===== src/rtl/add_sequencer.sv =====
`default_nettype none
// +----------------------------------------------------------------------------+
// | add_sequencer: multi-word add/subtract through a shared 16-bit adder.      |
// | Optional: ADD_SEQUENCER_SAT_EN saturates on signed overflow. Rev 1.0       |
// +----------------------------------------------------------------------------+
module add_sequencer #(
  parameter int MAX_WORDS = 4
) (
  input  logic                   clk,
  input  logic                   rst_n,
  input  logic                   start,
  input  logic                   op_sub,
  input  logic [1:0]             nwords,
  input  logic [16*MAX_WORDS-1:0] opa,
  input  logic [16*MAX_WORDS-1:0] opb,
  output logic                   ready,
  output logic                   done,
  output logic [16*MAX_WORDS-1:0] result,
  output logic                   carry_out,
  output logic                   overflow,
  output logic [15:0]            add_a,
  output logic [15:0]            add_b,
  output logic                   add_cin,
  input  logic [15:0]            add_sum,
  input  logic                   add_cout
);

  localparam logic [1:0] S_IDLE = 2'd0;
  localparam logic [1:0] S_RUN  = 2'd1;
  localparam logic [1:0] S_DONE = 2'd2;

  logic [1:0]             state;
  logic [1:0]             state_next;
  logic [16*MAX_WORDS-1:0] opa_lat;
  logic [16*MAX_WORDS-1:0] opb_lat;
  logic                   sub_lat;
  logic [1:0]             nw_lat;
  logic [1:0]             idx;
  logic                   carry;
  logic [15:0]            res_word [4];
  logic [15:0]            res_next [4];
  logic [15:0]            a_word   [4];
  logic [15:0]            b_word   [4];
  logic [1:0]             nw_clamp;
  logic                   last;
  logic                   ovf_now;

  // Operands are viewed as four words; words beyond MAX_WORDS read as zero.
  genvar w;
  for (w = 0; w < 4; w++) begin : g_words
    if (w < MAX_WORDS) begin : g_live
      assign a_word[w]           = opa_lat[16*w +: 16];
      assign b_word[w]           = opb_lat[16*w +: 16];
      assign result[16*w +: 16]  = res_word[w];
    end else begin : g_pad
      assign a_word[w] = 16'h0000;
      assign b_word[w] = 16'h0000;
    end
  end

  if (MAX_WORDS >= 4) begin : g_no_clamp
    assign nw_clamp = nwords;
  end else begin : g_clamp
    localparam logic [1:0] NW_MAX = 2'(MAX_WORDS - 1);
    assign nw_clamp = (nwords > NW_MAX) ? NW_MAX : nwords;
  end

  assign last    = (idx == nw_lat);
  assign ovf_now = (add_a[15] == add_b[15]) && (add_sum[15] != add_a[15]);

  // State register
  always_ff @(posedge clk or negedge rst_n) begin
    if (!rst_n) begin
      state <= S_IDLE;
    end else begin
      state <= state_next;
    end
  end

  // Next-state logic
  always_comb begin
    state_next = state;
    case (state)
      S_IDLE:  if (start) state_next = S_RUN;
      S_RUN:   if (last)  state_next = S_DONE;
      S_DONE:  state_next = S_IDLE;
      default: state_next = S_IDLE;
    endcase
  end

  // Output logic: adder is driven only while running
  always_comb begin
    ready   = (state == S_IDLE);
    done    = (state == S_DONE);
    add_a   = 16'h0000;
    add_b   = 16'h0000;
    add_cin = 1'b0;
    if (state == S_RUN) begin
      add_a   = a_word[idx];
      add_b   = sub_lat ? ~b_word[idx] : b_word[idx];
      add_cin = carry;
    end
  end

`ifdef ADD_SEQUENCER_SAT_EN
  logic sat_neg;
  assign sat_neg = a_word[nw_lat][15];
`endif

  always_comb begin
    for (int k = 0; k < 4; k++) begin
      res_next[k] = (2'(k) == idx) ? add_sum : res_word[k];
    end
`ifdef ADD_SEQUENCER_SAT_EN
    // Saturation spans only the active words; the top active word carries the sign.
    if (last && ovf_now) begin
      for (int k = 0; k < 4; k++) begin
        if (2'(k) < nw_lat) begin
          res_next[k] = sat_neg ? 16'h0000 : 16'hFFFF;
        end else if (2'(k) == nw_lat) begin
          res_next[k] = sat_neg ? 16'h8000 : 16'h7FFF;
        end else begin
          res_next[k] = 16'h0000;
        end
      end
    end
`endif
  end

  always_ff @(posedge clk or negedge rst_n) begin
    if (!rst_n) begin
      opa_lat   <= '0;
      opb_lat   <= '0;
      sub_lat   <= 1'b0;
      nw_lat    <= 2'd0;
      idx       <= 2'd0;
      carry     <= 1'b0;
      carry_out <= 1'b0;
      overflow  <= 1'b0;
      for (int k = 0; k < 4; k++) begin
        res_word[k] <= 16'h0000;
      end
    end else begin
      case (state)
        S_IDLE: begin
          if (start) begin
            opa_lat   <= opa;
            opb_lat   <= opb;
            sub_lat   <= op_sub;
            nw_lat    <= nw_clamp;
            idx       <= 2'd0;
            carry     <= op_sub;
            carry_out <= 1'b0;
            overflow  <= 1'b0;
            for (int k = 0; k < 4; k++) begin
              res_word[k] <= 16'h0000;
            end
          end
        end
        S_RUN: begin
          for (int k = 0; k < 4; k++) begin
            res_word[k] <= res_next[k];
          end
          carry <= add_cout;
          idx   <= last ? 2'd0 : idx + 2'd1;
          if (last) begin
            carry_out <= add_cout;
            overflow  <= ovf_now;
          end
        end
        default: begin
        end
      endcase
    end
  end

endmodule
`default_nettype wire


===== config.mk =====
export PLATFORM = asap7
export DESIGN_NAME = add_sequencer
export DESIGN_NICKNAME = d
export VERILOG_FILES = /design/src/rtl/add_sequencer.sv
export SDC_FILE = /design/constraint.sdc
export NUM_CORES = 1
export LEC_CHECK = 0
export ABC_AREA = 0
export BUFFER_PORTS_ARGS = -buffer_cell BUFx3_ASAP7_75t_R
export CORE_UTILIZATION = 45
export CORNER = BC
export CTS_BUF_LIST = BUFx4_ASAP7_75t_R BUFx8_ASAP7_75t_R
export DETAILED_ROUTE_END_ITERATION = 10
export MAX_ROUTING_LAYER = M5
export PLACE_DENSITY = 0.72
export SYNTH_ARGS = -nofsm -noshare
export SYNTH_HDL_FRONTEND = slang
export SYNTH_SLANG_ARGS = --single-unit

===== constraint.sdc =====
# times in ps, capacitances in fF
create_clock -name clk -period 180 [get_ports clk]
set_input_delay 0 -clock clk [delete_from_list [all_inputs] [get_ports clk]]
set_output_delay 0 -clock clk [all_outputs]
set_load 2 [all_outputs]

# --- Yosys cells after proc, flatten, opt, wreduce, memory -nomap -nowiden ---
# Index checks and enable logic that the tools add are counted.
word_totals:
  reg_bits: 202
  latch_bits: 0
  mem_bits_rw: 0
  romBits: 0
  input_bits: 151
  output_inout_bits: 101
  n_memories: 0
classes:
  n_addsub: 1
  multipliers: 0
  div_mod_pow: 0
  n_lt_le_gt_ge: 1
  eq_ne: 14
  shifts: 0
  n_mux: 29
  bitwise_logic: 2
  n_reduce_logical: 12
ops:
  columns: ["operator", "n"]
  rows:
  - ["16-bit two-way mux", 11]
  - ["64-bit case mux with 2 select lines", 1]
  - ["16-bit binary-select mux with 2-bit select", 2]
  - ["64-bit two-way mux", 1]
  - ["16-bit inverter", 1]
  - ["3-bit AND reduction", 5]
  - ["2-bit two-way mux", 4]
  - ["2-bit by 1-bit != test with 1-bit output, second input constant", 4]
  - ["2-bit case mux with 2 select lines", 2]
  - ["1-bit case mux with 2 select lines", 3]
  - ["2-bit AND reduction", 3]
  - ["1-bit two-way mux", 5]
  - ["2-bit == test, first input constant", 2]
  - ["2-bit zero test", 2]
  - ["2-bit != test, second input constant", 2]
  - ["3-bit >= comparator, second input constant", 1]
  - ["2-bit inverter with 3-bit output", 1]
  - ["2-bit by 1-bit adder with 2-bit output, second input constant", 1]
  - ["1-bit by 2-bit == test with 1-bit output, first input constant", 1]
  - ["2-bit by 1-bit == test with 1-bit output, second input constant", 1]
  - ["2-bit == test", 1]
  - ["2-bit == test, second input constant", 1]
  - ["2-bit nonzero test", 1]
  - ["1-bit == test", 1]
  - ["2 further kinds", 2]

# --- Depth between registers and ports, before layout ---
# Gate-level depths: netlist (run 1).
logic_depth:
  depth_word: 11
  ltp_mapped: 7

# --- Worst setup path before layout (run 1) ---
# OpenSTA, ideal clock, no wires.
synth_timing:
  path_type: "register -> register"
  from: "register state[0]"
  to: "register res_word (netlist bit result[56])"
  setup_time_ps: 14.7
  arrival_ps: 166.3
  required_ps: 165.3
  setup_slack_ps: -1.0
  path_stages_with_launch: 8
  path_cell_list: "DFFASRHQNx1 > INVx2 > NAND2x2 > OR3x1 > BUFx2 > NAND2x2 > BUFx6f > AO21x1"
synth_via:
  elab_chain_cells: 3
  word_cells_on_any_way: 7
synth_lines:
  columns: ["item", "line", "rtl"]
  rows:
  - ["start: declaration", "32", "logic [1:0] state;"]
  - ["start signal: assignment", "76", "state <= state_next;"]
  - ["2-bit by 1-bit == test with 1-bit output or 2-bit zero test (tied branches)", "144", "case (state)"]
  - ["2-bit by 1-bit != test with 1-bit output (no line) (tied with other cells)", null, null]
  - ["3-bit AND reduction (no line)", null, null]
  - ["end signal: indexed assignment", "162", "res_word[k] <= res_next[k];"]
  - ["end: declaration", "40", "logic [15:0] res_word [4];"]
# Several ways; a longest one is shown, not always the timed one.
# A chain may end at the register's enable or synchronous reset.

# --- Final worst setup path (run 1) ---
layout_timing:
  from: "register idx[0]"
  to: "output add_b[12]"
layout_via:
  elab_chain_cells: 7
layout_lines:
  columns: ["item", "line", "rtl"]
  rows:
  - ["start: declaration", "38", "logic [1:0] idx;"]
  - ["start signal: assignment", "165", "idx <= last ? 2'd0 : idx + 2'd1;"]
  - ["2-bit inverter with 3-bit output (implied by the code) (*)", "100", "add_b = sub_lat ? ~b_word[idx] : b_word[idx];"]
  - ["16-bit binary-select mux with 2-bit select (*)", "100", null]
  - ["16-bit two-way mux (implied by the code) (*) (2 in series)", "100", null]
  - ["16-bit inverter", "100", null]
  - ["16-bit two-way mux (*)", "100", null]
  - ["16-bit two-way mux (*)", "98", "if (state == S_RUN) begin"]
  - ["end: declaration", "22", "output logic [15:0] add_b,"]
# Every way passes the cells marked *; elsewhere a longest branch is shown, timed or not. The select of a mux whose other input is x is not followed.

==> results of run 1 <==
-- repair_timing --
action / in CTS / in global routing
hold buffers: 338 / 416
endpoints found under the hold margin: 403 / 138
pin swaps: 23 / 73
gates cloned: 14 / 28
endpoints found under the setup margin: 90 / 187
setup buffers: 19 / 18
gates resized for setup: 72 / 119
-- power groups by stage --
stage	logic, uW	clock network (uW)	registers, uW
2_1_floorplan	3910	0	3150
3_3_place_gp	5110	0	3220
3_5_place_dp	5150	0	3220
4_1_cts	5860	1430	3210
5_1_grt	7080	1500	3300
6_report	6910	1460	3280
-- worst max-delay path, cell delays in order (launching register included) --
cell	delay [ps]
DFFASRHQNx1_ASAP7_75t_R	48
BUFx6f_ASAP7_75t_R	20
BUFx24_ASAP7_75t_R	21
NAND2x1_ASAP7_75t_R	19
OA211x2_ASAP7_75t_R	24
OR3x1_ASAP7_75t_R	13
AND3x1_ASAP7_75t_R	19
BUFx3_ASAP7_75t_R	15
-- Yosys cell counts --
library cell             count
OA211x2_ASAP7_75t_R         64
INVx2_ASAP7_75t_R            1
DFFASRHQNx1_ASAP7_75t_R    202
BUFx2_ASAP7_75t_R           51
OAI21x1_ASAP7_75t_R         19
OA21x2_ASAP7_75t_R          19
BUFx6f_ASAP7_75t_R           3
AND2x2_ASAP7_75t_R          67
AOI21x1_ASAP7_75t_R          1
AO21x1_ASAP7_75t_R         200
XNOR2x2_ASAP7_75t_R          2
BUFx3_ASAP7_75t_R           17
NOR3x1_ASAP7_75t_R           1
OR4x1_ASAP7_75t_R            1
OR3x1_ASAP7_75t_R           16
INVx1_ASAP7_75t_R          135
AND3x1_ASAP7_75t_R          49
AND2x4_ASAP7_75t_R           2
NOR2x1_ASAP7_75t_R         119
AO32x1_ASAP7_75t_R           4
NAND2x2_ASAP7_75t_R          3
OAI22x1_ASAP7_75t_R          1
BUFx4f_ASAP7_75t_R           8
NAND2x1_ASAP7_75t_R         66
TIEHIx1_ASAP7_75t_R          1
OR2x2_ASAP7_75t_R            1
-- path summary, 6_finish.rpt --
path,startpoint,end,cells past startpoint
min,opb[22],opb_lat[22],5
max reg2reg,idx[0],result[12],9
max,idx[0],add_b[12],7
min in group asynchronous,rst_n,opb_lat[14],6
min reg2reg,overflow,overflow,1
max in group asynchronous,rst_n,opa_lat[14],6
-- stage by stage --
step                setup TNS (ps)  hold WS, ps  total power [uW]  setup slack [ps]  utilization, %
floorplan                        0        -16.9              7070             0.372               -
global placement                 0         13.9              8330             0.982            56.9
detailed placement           -13.1         14.0              8370             -1.85            56.9
CTS                          -3491        -39.5             10500             -70.7            68.4
global route                 -6107        -27.3             11900             -87.7            81.2
finish                       -5373        -24.4             11600             -85.2            81.2
-- layer usage --
metal,wire length [um],GRT usage [%]
M7,0,-
M6,0,-
M5,278,3.07
M4,864,3.04
M3,3040,24.6
M2,1640,28.2
-- cell type report --
type / instances / share of cell area (%)
clock inverters: 3 / 0.0780
flip-flops and latches: 202 / 29.3
multi-input cells: 637 / 24.0
inverters: 136 / 2.28
tie cells: 202 / 3.38
repair buffers: 1136 / 37.3
clock buffers: 37 / 2.22
well taps: 132 / 1.47
-- state kept, by name, indices dropped and copies added (netlist names) --
register and count:
carry 1, carry_out 1, idx 2, nw_lat 2
opa_lat 64, opb_lat 64, overflow 1, result 64
state 2, sub_lat 1
-- logic make-up (layout without fill, tap and decap cells) --
group / Yosys count / in the layout / share of synthesized area (%)
AND/OR/NAND/NOR: 325 / 327 / 19.4
AO/OA/AOI/OAI: 308 / 308 / 20.1
flip-flops: 202 / 202 / 51.7
XOR/XNOR: 2 / 2 / 0.217
buffers and inverters: 215 / 1312 / 8.46
other: 1 / 202 / 0.0295
==> metrics.txt, run 1 <==
# TYPE chip_impl_metric gauge
chip_impl_info{name="run_status",value="complete, but fails checks"} 1
chip_impl_info{name="failed_checks",value="negative hold slack, negative setup slack"} 1
chip_impl_metric{name="core_region_area",unit="um^2"} 322
chip_impl_metric{name="drc_errors",unit=""} 0
chip_impl_metric{name="antenna_cells",unit=""} 0
chip_impl_metric{name="hold_viol",unit=""} 19
chip_impl_metric{name="netlist.area_leader.share",unit="%"} 51.7
chip_impl_metric{name="drt_iter0_drc",unit=""} 475
chip_impl_info{name="layout.cells.most_common_list",value="761 x BUFx2_ASAP7_75t_R, 285 x BUFx3_ASAP7_75t_R, 202 x DFFASRHQNx1_ASAP7_75t_R, 202 x TIEHIx1_ASAP7_75t_R, 199 x AO21x1_ASAP7_75t_R"} 1
chip_impl_metric{name="vdd_ir_drop_max",unit="V"} 0.0159
chip_impl_metric{name="sequential_cell_fraction_of_total_power",unit="%"} 28.2
chip_impl_metric{name="synth_seq_cells",unit=""} 202
chip_impl_metric{name="totalWireLength",unit="um"} 5820
chip_impl_metric{name="floorplan.die.width",unit="um"} 20.1
chip_impl_metric{name="nNetsFinal",unit=""} 2490
chip_impl_metric{name="fin_ws",unit="ps"} -85.2
chip_impl_metric{name="dr_total_vias",unit=""} 16500
chip_impl_metric{name="fin_worst_skew",unit="ps"} 4.90
chip_impl_metric{name="rows",unit=""} 66
chip_impl_info{name="cts-root-buf",value="BUFx4_ASAP7_75t_R"} 1
chip_impl_metric{name="detail-route-antenna-nets",unit=""} 0
chip_impl_metric{name="number_of_buffers_between_clock_root_and_the_deepest_sink",unit=""} 3
chip_impl_metric{name="drt-vias-per-instance",unit=""} 6.66
chip_impl_metric{name="power_report.internal_total",unit="uW"} 7220
chip_impl_metric{name="grt-ovfl-total",unit=""} 0
chip_impl_info{name="tritoncts_clock_tree",value="built"} 1
chip_impl_metric{name="upper_clock_frequency_limit",unit="GHz"} 3.77
chip_impl_metric{name="layout_min_cycle_time",unit="ps"} 265
chip_impl_info{name="netlist_top_cells_area",value="DFFASRHQNx1_ASAP7_75t_R 52%, AO21x1_ASAP7_75t_R 12%, NOR2x1_ASAP7_75t_R 7.0%"} 1
chip_impl_metric{name="multi_input_area",unit="um^2"} 62.7
chip_impl_metric{name="finalSetupViolations",unit=""} 190
chip_impl_metric{name="worst-endpoint-required",unit="ps"} 180
chip_impl_metric{name="start_util",unit="%"} 46.0
chip_impl_metric{name="routedWlPerCell",unit="um"} 2.34
chip_impl_metric{name="yosysUniqueCellTypes",unit=""} 26
chip_impl_metric{name="sw_frac_of_total",unit="%"} 38.0
chip_impl_metric{name="fin_hold_ws",unit="ps"} -24.4
chip_impl_metric{name="power_density",unit="nW/um^2"} 44500
chip_impl_metric{name="syn_avg_cell_area",unit="um^2"} 0.141
chip_impl_info{name="synthDominantAreaCellType",value="DFFASRHQNx1_ASAP7_75t_R"} 1
chip_impl_metric{name="dieArea",unit="um^2"} 406
chip_impl_metric{name="clockPowerShare",unit="%"} 12.5
chip_impl_metric{name="maximum_capacitance_violations",unit=""} 0
chip_impl_metric{name="fin_cells",unit=""} 2485
chip_impl_info{name="crit_type",value="register to output pin"} 1
chip_impl_metric{name="grt_first_pass_wirelength",unit="um"} 6360
chip_impl_metric{name="grt_pass1_vias",unit=""} 12300
chip_impl_metric{name="final-seq-area",unit="um^2"} 76.6
chip_impl_metric{name="p_leak",unit="uW"} 0.149
chip_impl_metric{name="detail_route.first_pass.iterations",unit=""} 4
chip_impl_metric{name="yosysWarningCount",unit=""} 1
chip_impl_metric{name="dp.cells",unit=""} 1615
chip_impl_info{name="grt_setup_unrepaired",value="true"} 1
chip_impl_metric{name="io_buffer_count",unit=""} 251
chip_impl_metric{name="layout-area-overhead-vs-synth",unit="%"} 76.6
chip_impl_metric{name="grt_start_max_net_pins",unit=""} 44
chip_impl_metric{name="clk_pin_slew_worst_paths",unit="ps"} 13
chip_impl_metric{name="postLayoutCellArea",unit="um^2"} 262
chip_impl_metric{name="dieHeight",unit="um"} 20.1
chip_impl_metric{name="ys_seq_area_share",unit="%"} 51.7
chip_impl_metric{name="synth.cell_area",unit="um^2"} 148
chip_impl_metric{name="grt_util_all_layers",unit="%"} 15.7
chip_impl_metric{name="htree_levels",unit=""} 1
chip_impl_metric{name="postSynthCellCount",unit=""} 1053
chip_impl_metric{name="pwr-share-comb",unit="%"} 59.3
chip_impl_metric{name="layout_worst_path_cycle_share",unit="%"} 147
chip_impl_metric{name="drive_gt1_share",unit="%"} 58.7
chip_impl_metric{name="globalplace.congestion",unit=""} 0.617
chip_impl_metric{name="timing.critical_path.fanout_max",unit=""} 14
chip_impl_metric{name="hpwlAfterDp",unit="um"} 2610
chip_impl_info{name="mostFrequentLayoutCell",value="BUFx2_ASAP7_75t_R"} 1
chip_impl_metric{name="detailed_place.area",unit="um^2"} 183
chip_impl_metric{name="max-slew-margin-rel",unit="%"} 53.9
chip_impl_metric{name="net-switching-power",unit="uW"} 4420
chip_impl_info{name="timing.hold.worst.class",value="input port to register"} 1
chip_impl_metric{name="critPathArrivalTime",unit="ps"} 265
chip_impl_metric{name="top_level_ports",unit=""} 252
chip_impl_metric{name="n_fill_cell",unit=""} 1117
chip_impl_metric{name="timing_max_transition_violations_final",unit=""} 0
chip_impl_metric{name="source_to_sink_clock_delay_at_the_later_pin_of_the_worst_skew_pair",unit="ps"} 72
chip_impl_metric{name="register_to_register_setup_slack",unit="ps"} -41
chip_impl_info{name="start_kind",value="register"} 1
chip_impl_metric{name="numCtsBuffers",unit=""} 24
chip_impl_metric{name="clkSinkCount",unit=""} 202
chip_impl_info{name="worstSetupEndpointType",value="output pin"} 1
chip_impl_metric{name="worst_slew_pin_slew",unit="ps"} 148
Note: power is estimated with default switching activity, not from simulation.
==> inputs of run 2 (changes only) <==
--- a/config.mk
+++ b/config.mk
@@ -5,7 +5,7 @@
 export SDC_FILE = /design/constraint.sdc
 export NUM_CORES = 1
 export LEC_CHECK = 0
-export ABC_AREA = 0
+export ABC_AREA = 1
 export BUFFER_PORTS_ARGS = -buffer_cell BUFx3_ASAP7_75t_R
 export CORE_UTILIZATION = 45
 export CORNER = BC
==> metrics.txt, run 2 <==
# TYPE chip_impl_metric gauge
chip_impl_metric{name="netlist.area_leader.share",unit="%"} 51.0
chip_impl_metric{name="synth_seq_cells",unit=""} 202
chip_impl_info{name="tritoncts_clock_tree",value="built"} 1
chip_impl_info{name="synth_top_cells_by_count",value="202 x DFFASRHQNx1_ASAP7_75t_R, 198 x INVx1_ASAP7_75t_R, 171 x AO21x1_ASAP7_75t_R"} 1
chip_impl_metric{name="m2Wirelength",unit="um"} 1630
chip_impl_metric{name="dieHeight",unit="um"} 20.3
chip_impl_metric{name="finalSetupViolations",unit=""} 202
chip_impl_metric{name="start_util",unit="%"} 45.6
chip_impl_metric{name="m3_length",unit="um"} 3110
chip_impl_metric{name="ys_seq_area_share",unit="%"} 51.0
chip_impl_metric{name="final_core_utilization",unit="%"} 79.3
chip_impl_metric{name="antenna_cells",unit=""} 0
chip_impl_metric{name="number_of_buffers_between_clock_root_and_the_deepest_sink",unit=""} 3
chip_impl_info{name="run_status",value="complete, but fails checks"} 1
chip_impl_info{name="start_kind",value="register"} 1
chip_impl_metric{name="power_density",unit="nW/um^2"} 43100
chip_impl_metric{name="dr_total_vias",unit=""} 16400
chip_impl_metric{name="grt_first_pass_wirelength",unit="um"} 6100
chip_impl_info{name="grt_setup_unrepaired",value="true"} 1
chip_impl_metric{name="n_fill_cell",unit=""} 1067
chip_impl_metric{name="io_buffer_count",unit=""} 251
chip_impl_metric{name="pwr-share-comb",unit="%"} 57.7
chip_impl_metric{name="dieArea",unit="um^2"} 410
chip_impl_metric{name="timing_max_transition_violations_final",unit=""} 0
chip_impl_metric{name="postSynthCellCount",unit=""} 1078
chip_impl_metric{name="route.m4.wl",unit="um"} 797
chip_impl_metric{name="source_to_sink_clock_delay_at_the_later_pin_of_the_worst_skew_pair",unit="ps"} 72
chip_impl_metric{name="worst_slew_pin_slew",unit="ps"} 135
chip_impl_metric{name="totalWireLength",unit="um"} 5870
chip_impl_info{name="min_from",value="opa[10]"} 1
chip_impl_metric{name="critPathArrivalTime",unit="ps"} 258
chip_impl_metric{name="detailedPlace.worstSlack",unit="ps"} -1.62
chip_impl_metric{name="floorplan.die.width",unit="um"} 20.3
chip_impl_metric{name="drive_gt1_share",unit="%"} 55.7
chip_impl_metric{name="layout_worst_path_cycle_share",unit="%"} 144
chip_impl_metric{name="detail-route-antenna-nets",unit=""} 0
chip_impl_metric{name="grt_util_all_layers",unit="%"} 14.9
chip_impl_info{name="mostFrequentLayoutCell",value="BUFx2_ASAP7_75t_R"} 1
chip_impl_info{name="worstReg2RegStart",value="idx[0]"} 1
chip_impl_metric{name="min_path_cells",unit=""} 4
chip_impl_metric{name="drt-vias-per-instance",unit=""} 6.52
chip_impl_metric{name="globalplace.congestion",unit=""} 0.619
chip_impl_metric{name="dp.cells",unit=""} 1646
chip_impl_metric{name="grt-ovfl-total",unit=""} 0
chip_impl_metric{name="synth.cell_area",unit="um^2"} 150
chip_impl_metric{name="register_to_register_setup_slack",unit="ps"} -16
chip_impl_metric{name="hpwlAfterDp",unit="um"} 2610
chip_impl_metric{name="fin_cells",unit=""} 2517
chip_impl_metric{name="timing.critical_path.fanout_max",unit=""} 6
chip_impl_metric{name="rows",unit=""} 67
chip_impl_metric{name="vdd_ir_drop_max",unit="V"} 0.0145
chip_impl_metric{name="synth-async-reset-ratio",unit="%"} 100
chip_impl_metric{name="p_leak",unit="uW"} 0.142
chip_impl_info{name="regToRegEndpoint",value="overflow"} 1
chip_impl_info{name="synthDominantAreaCellType",value="DFFASRHQNx1_ASAP7_75t_R"} 1
chip_impl_metric{name="layout_min_cycle_time",unit="ps"} 258
chip_impl_metric{name="grt_pass1_vias",unit=""} 12000
chip_impl_metric{name="fin_ws",unit="ps"} -78.4
chip_impl_metric{name="sw_frac_of_total",unit="%"} 39.3
chip_impl_info{name="worstHoldEndpoint",value="opa_lat[10]"} 1
chip_impl_metric{name="syn_avg_cell_area",unit="um^2"} 0.139
chip_impl_metric{name="maximum_capacitance_violations",unit=""} 0
chip_impl_metric{name="upper_clock_frequency_limit",unit="GHz"} 3.87
chip_impl_metric{name="hold_viol",unit=""} 38
chip_impl_metric{name="nNetsFinal",unit=""} 2520
chip_impl_metric{name="fin_tns_setup",unit="ps"} -3389
chip_impl_metric{name="worst-endpoint-required",unit="ps"} 180
chip_impl_metric{name="drt_iter0_drc",unit=""} 411
chip_impl_metric{name="top_level_ports",unit=""} 252
chip_impl_info{name="netlist_top_cells_area",value="DFFASRHQNx1_ASAP7_75t_R 51%, AO21x1_ASAP7_75t_R 10%, NOR2x1_ASAP7_75t_R 9.3%"} 1
chip_impl_metric{name="drc_errors",unit=""} 0
chip_impl_metric{name="yosysWarningCount",unit=""} 1
chip_impl_metric{name="numCtsBuffers",unit=""} 24
chip_impl_metric{name="fin_hold_ws",unit="ps"} -35.6
chip_impl_metric{name="power_report.internal_total",unit="uW"} 6830
chip_impl_metric{name="grt_start_max_net_pins",unit=""} 41
chip_impl_metric{name="r2r.worst_path.cells",unit=""} 12
chip_impl_metric{name="net-switching-power",unit="uW"} 4420
chip_impl_info{name="layout.cells.most_common_list",value="763 x BUFx2_ASAP7_75t_R, 281 x BUFx3_ASAP7_75t_R, 202 x DFFASRHQNx1_ASAP7_75t_R, 202 x TIEHIx1_ASAP7_75t_R, 196 x INVx1_ASAP7_75t_R"} 1
chip_impl_metric{name="clockPowerShare",unit="%"} 12.6
chip_impl_metric{name="clkSinkCount",unit=""} 202
chip_impl_info{name="crit_type",value="register to output pin"} 1
chip_impl_info{name="cts-root-buf",value="BUFx4_ASAP7_75t_R"} 1
chip_impl_metric{name="sequential_cell_fraction_of_total_power",unit="%"} 29.7
chip_impl_metric{name="core_region_area",unit="um^2"} 329
chip_impl_metric{name="clk_pin_slew_worst_paths",unit="ps"} 13
chip_impl_info{name="timing.hold.worst.class",value="input port to register"} 1
chip_impl_metric{name="layout-area-overhead-vs-synth",unit="%"} 74.0
chip_impl_metric{name="fin_worst_skew",unit="ps"} 4.66
chip_impl_metric{name="htree_levels",unit=""} 1
chip_impl_metric{name="routedWlPerCell",unit="um"} 2.33
chip_impl_info{name="ys_dominant_reg_cell",value="DFFASRHQNx1_ASAP7_75t_R"} 1
chip_impl_metric{name="detail_route.first_pass.iterations",unit=""} 4
chip_impl_metric{name="yosysUniqueCellTypes",unit=""} 28
chip_impl_info{name="worstSetupEndpointType",value="output pin"} 1
chip_impl_info{name="failed_checks",value="negative hold slack, negative setup slack"} 1
chip_impl_info{name="top_signal_layer_used",value="M5"} 1
chip_impl_metric{name="max-slew-margin-rel",unit="%"} 57.8
chip_impl_info{name="synth_most_common_cell",value="DFFASRHQNx1_ASAP7_75t_R"} 1
## run 2: cells by family (layout without fill, tap and decap cells)
kind of cell,count (synthesis),in the layout,synth area share (%)
and+or+nand+nor,305,305,18.2
AOI/OAI and AO/OA,292,292,19.5
buffers and inverters,276,1380,11.0
DFF,202,202,51.0
xor gates and xnor gates,2,2,0.214
other,1,202,0.0292
## run 2: how the worst max path moves through the flow
stage	from	to	slack [ps]	cells past startpoint
CTS	idx[0]	add_b[6]	-70	9
finish	idx[1]	add_b[8]	-78	9
detailed placement	state[1]	result[43]	-2	5
floorplan	state[1]	result[39]	2	7
global placement	state[1]	result[40]	0.2	5
global route	idx[1]	add_b[8]	-85	9
## run 2: metal layers
metal | track usage [%] | vias up
M1 | - | 5767
M2 | 26.1 | 8584
M3 | 23.9 | 1755
M4 | 2.67 | 301
M5 | 2.94 | 0
M6 | - | 0
M7 | - | -
## run 2: stage by stage
| step | hold slack (ps) | instance area (um^2) | power [uW] |
|---|---|---|---|
| finish | -35.6 | 261 | 11300 |
| global route | -40.0 | 261 | 11500 |
| CTS | -56.2 | 217 | 9820 |
| detailed placement | 14.0 | 184 | 8100 |
| global placement | 13.8 | 184 | 8050 |
| floorplan | -16.9 | 159 | 7020 |
## run 2: area by class of cell
cell class	count	area (um^2)	area share [%]
tie	202	8.84	3.39
timing repair buffer	1134	96.4	36.9
inverter	205	9.37	3.59
sequential	202	76.6	29.3
clock buffer	35	5.47	2.10
tap	134	3.91	1.50
timing repair inverter	1	0.117	0.0447
clock inverter	5	0.292	0.112
multi-input combinational	599	60.0	23.0
## run 2: what timing repair did
item | CTS | global route
pin swaps | 18 | 81
setup buffers | 11 | 33
resized for setup | 30 | 184
cloned | 3 | 27
hold buffers | 341 | 421
endpoints found under the hold margin | 403 | 149
setup endpoints to repair | 50 | 174
## run 2: power by group through the flow
| stage | registers (uW) | clock network, uW | logic, uW |
|---|---|---|---|
| final | 3340 | 1410 | 6500 |
| after global routing | 3360 | 1450 | 6670 |
| after CTS | 3200 | 1390 | 5220 |
| after detailed placement | 3230 | 0 | 4870 |
| after global placement | 3220 | 0 | 4830 |
| after floorplan | 3170 | 0 | 3850 |
## run 2: worst max-delay path, stage by stage, from the launching register on
cell and delay, ps:
DFFASRHQNx1_ASAP7_75t_R 43, BUFx6f_ASAP7_75t_R 20, INVx6_ASAP7_75t_R 7, NOR2x2_ASAP7_75t_R 11, BUFx6f_ASAP7_75t_R 19, NAND2x1_ASAP7_75t_R 11
AND4x1_ASAP7_75t_R 27, OAI21x1_ASAP7_75t_R 10, AOI21x1_ASAP7_75t_R 14, BUFx3_ASAP7_75t_R 18
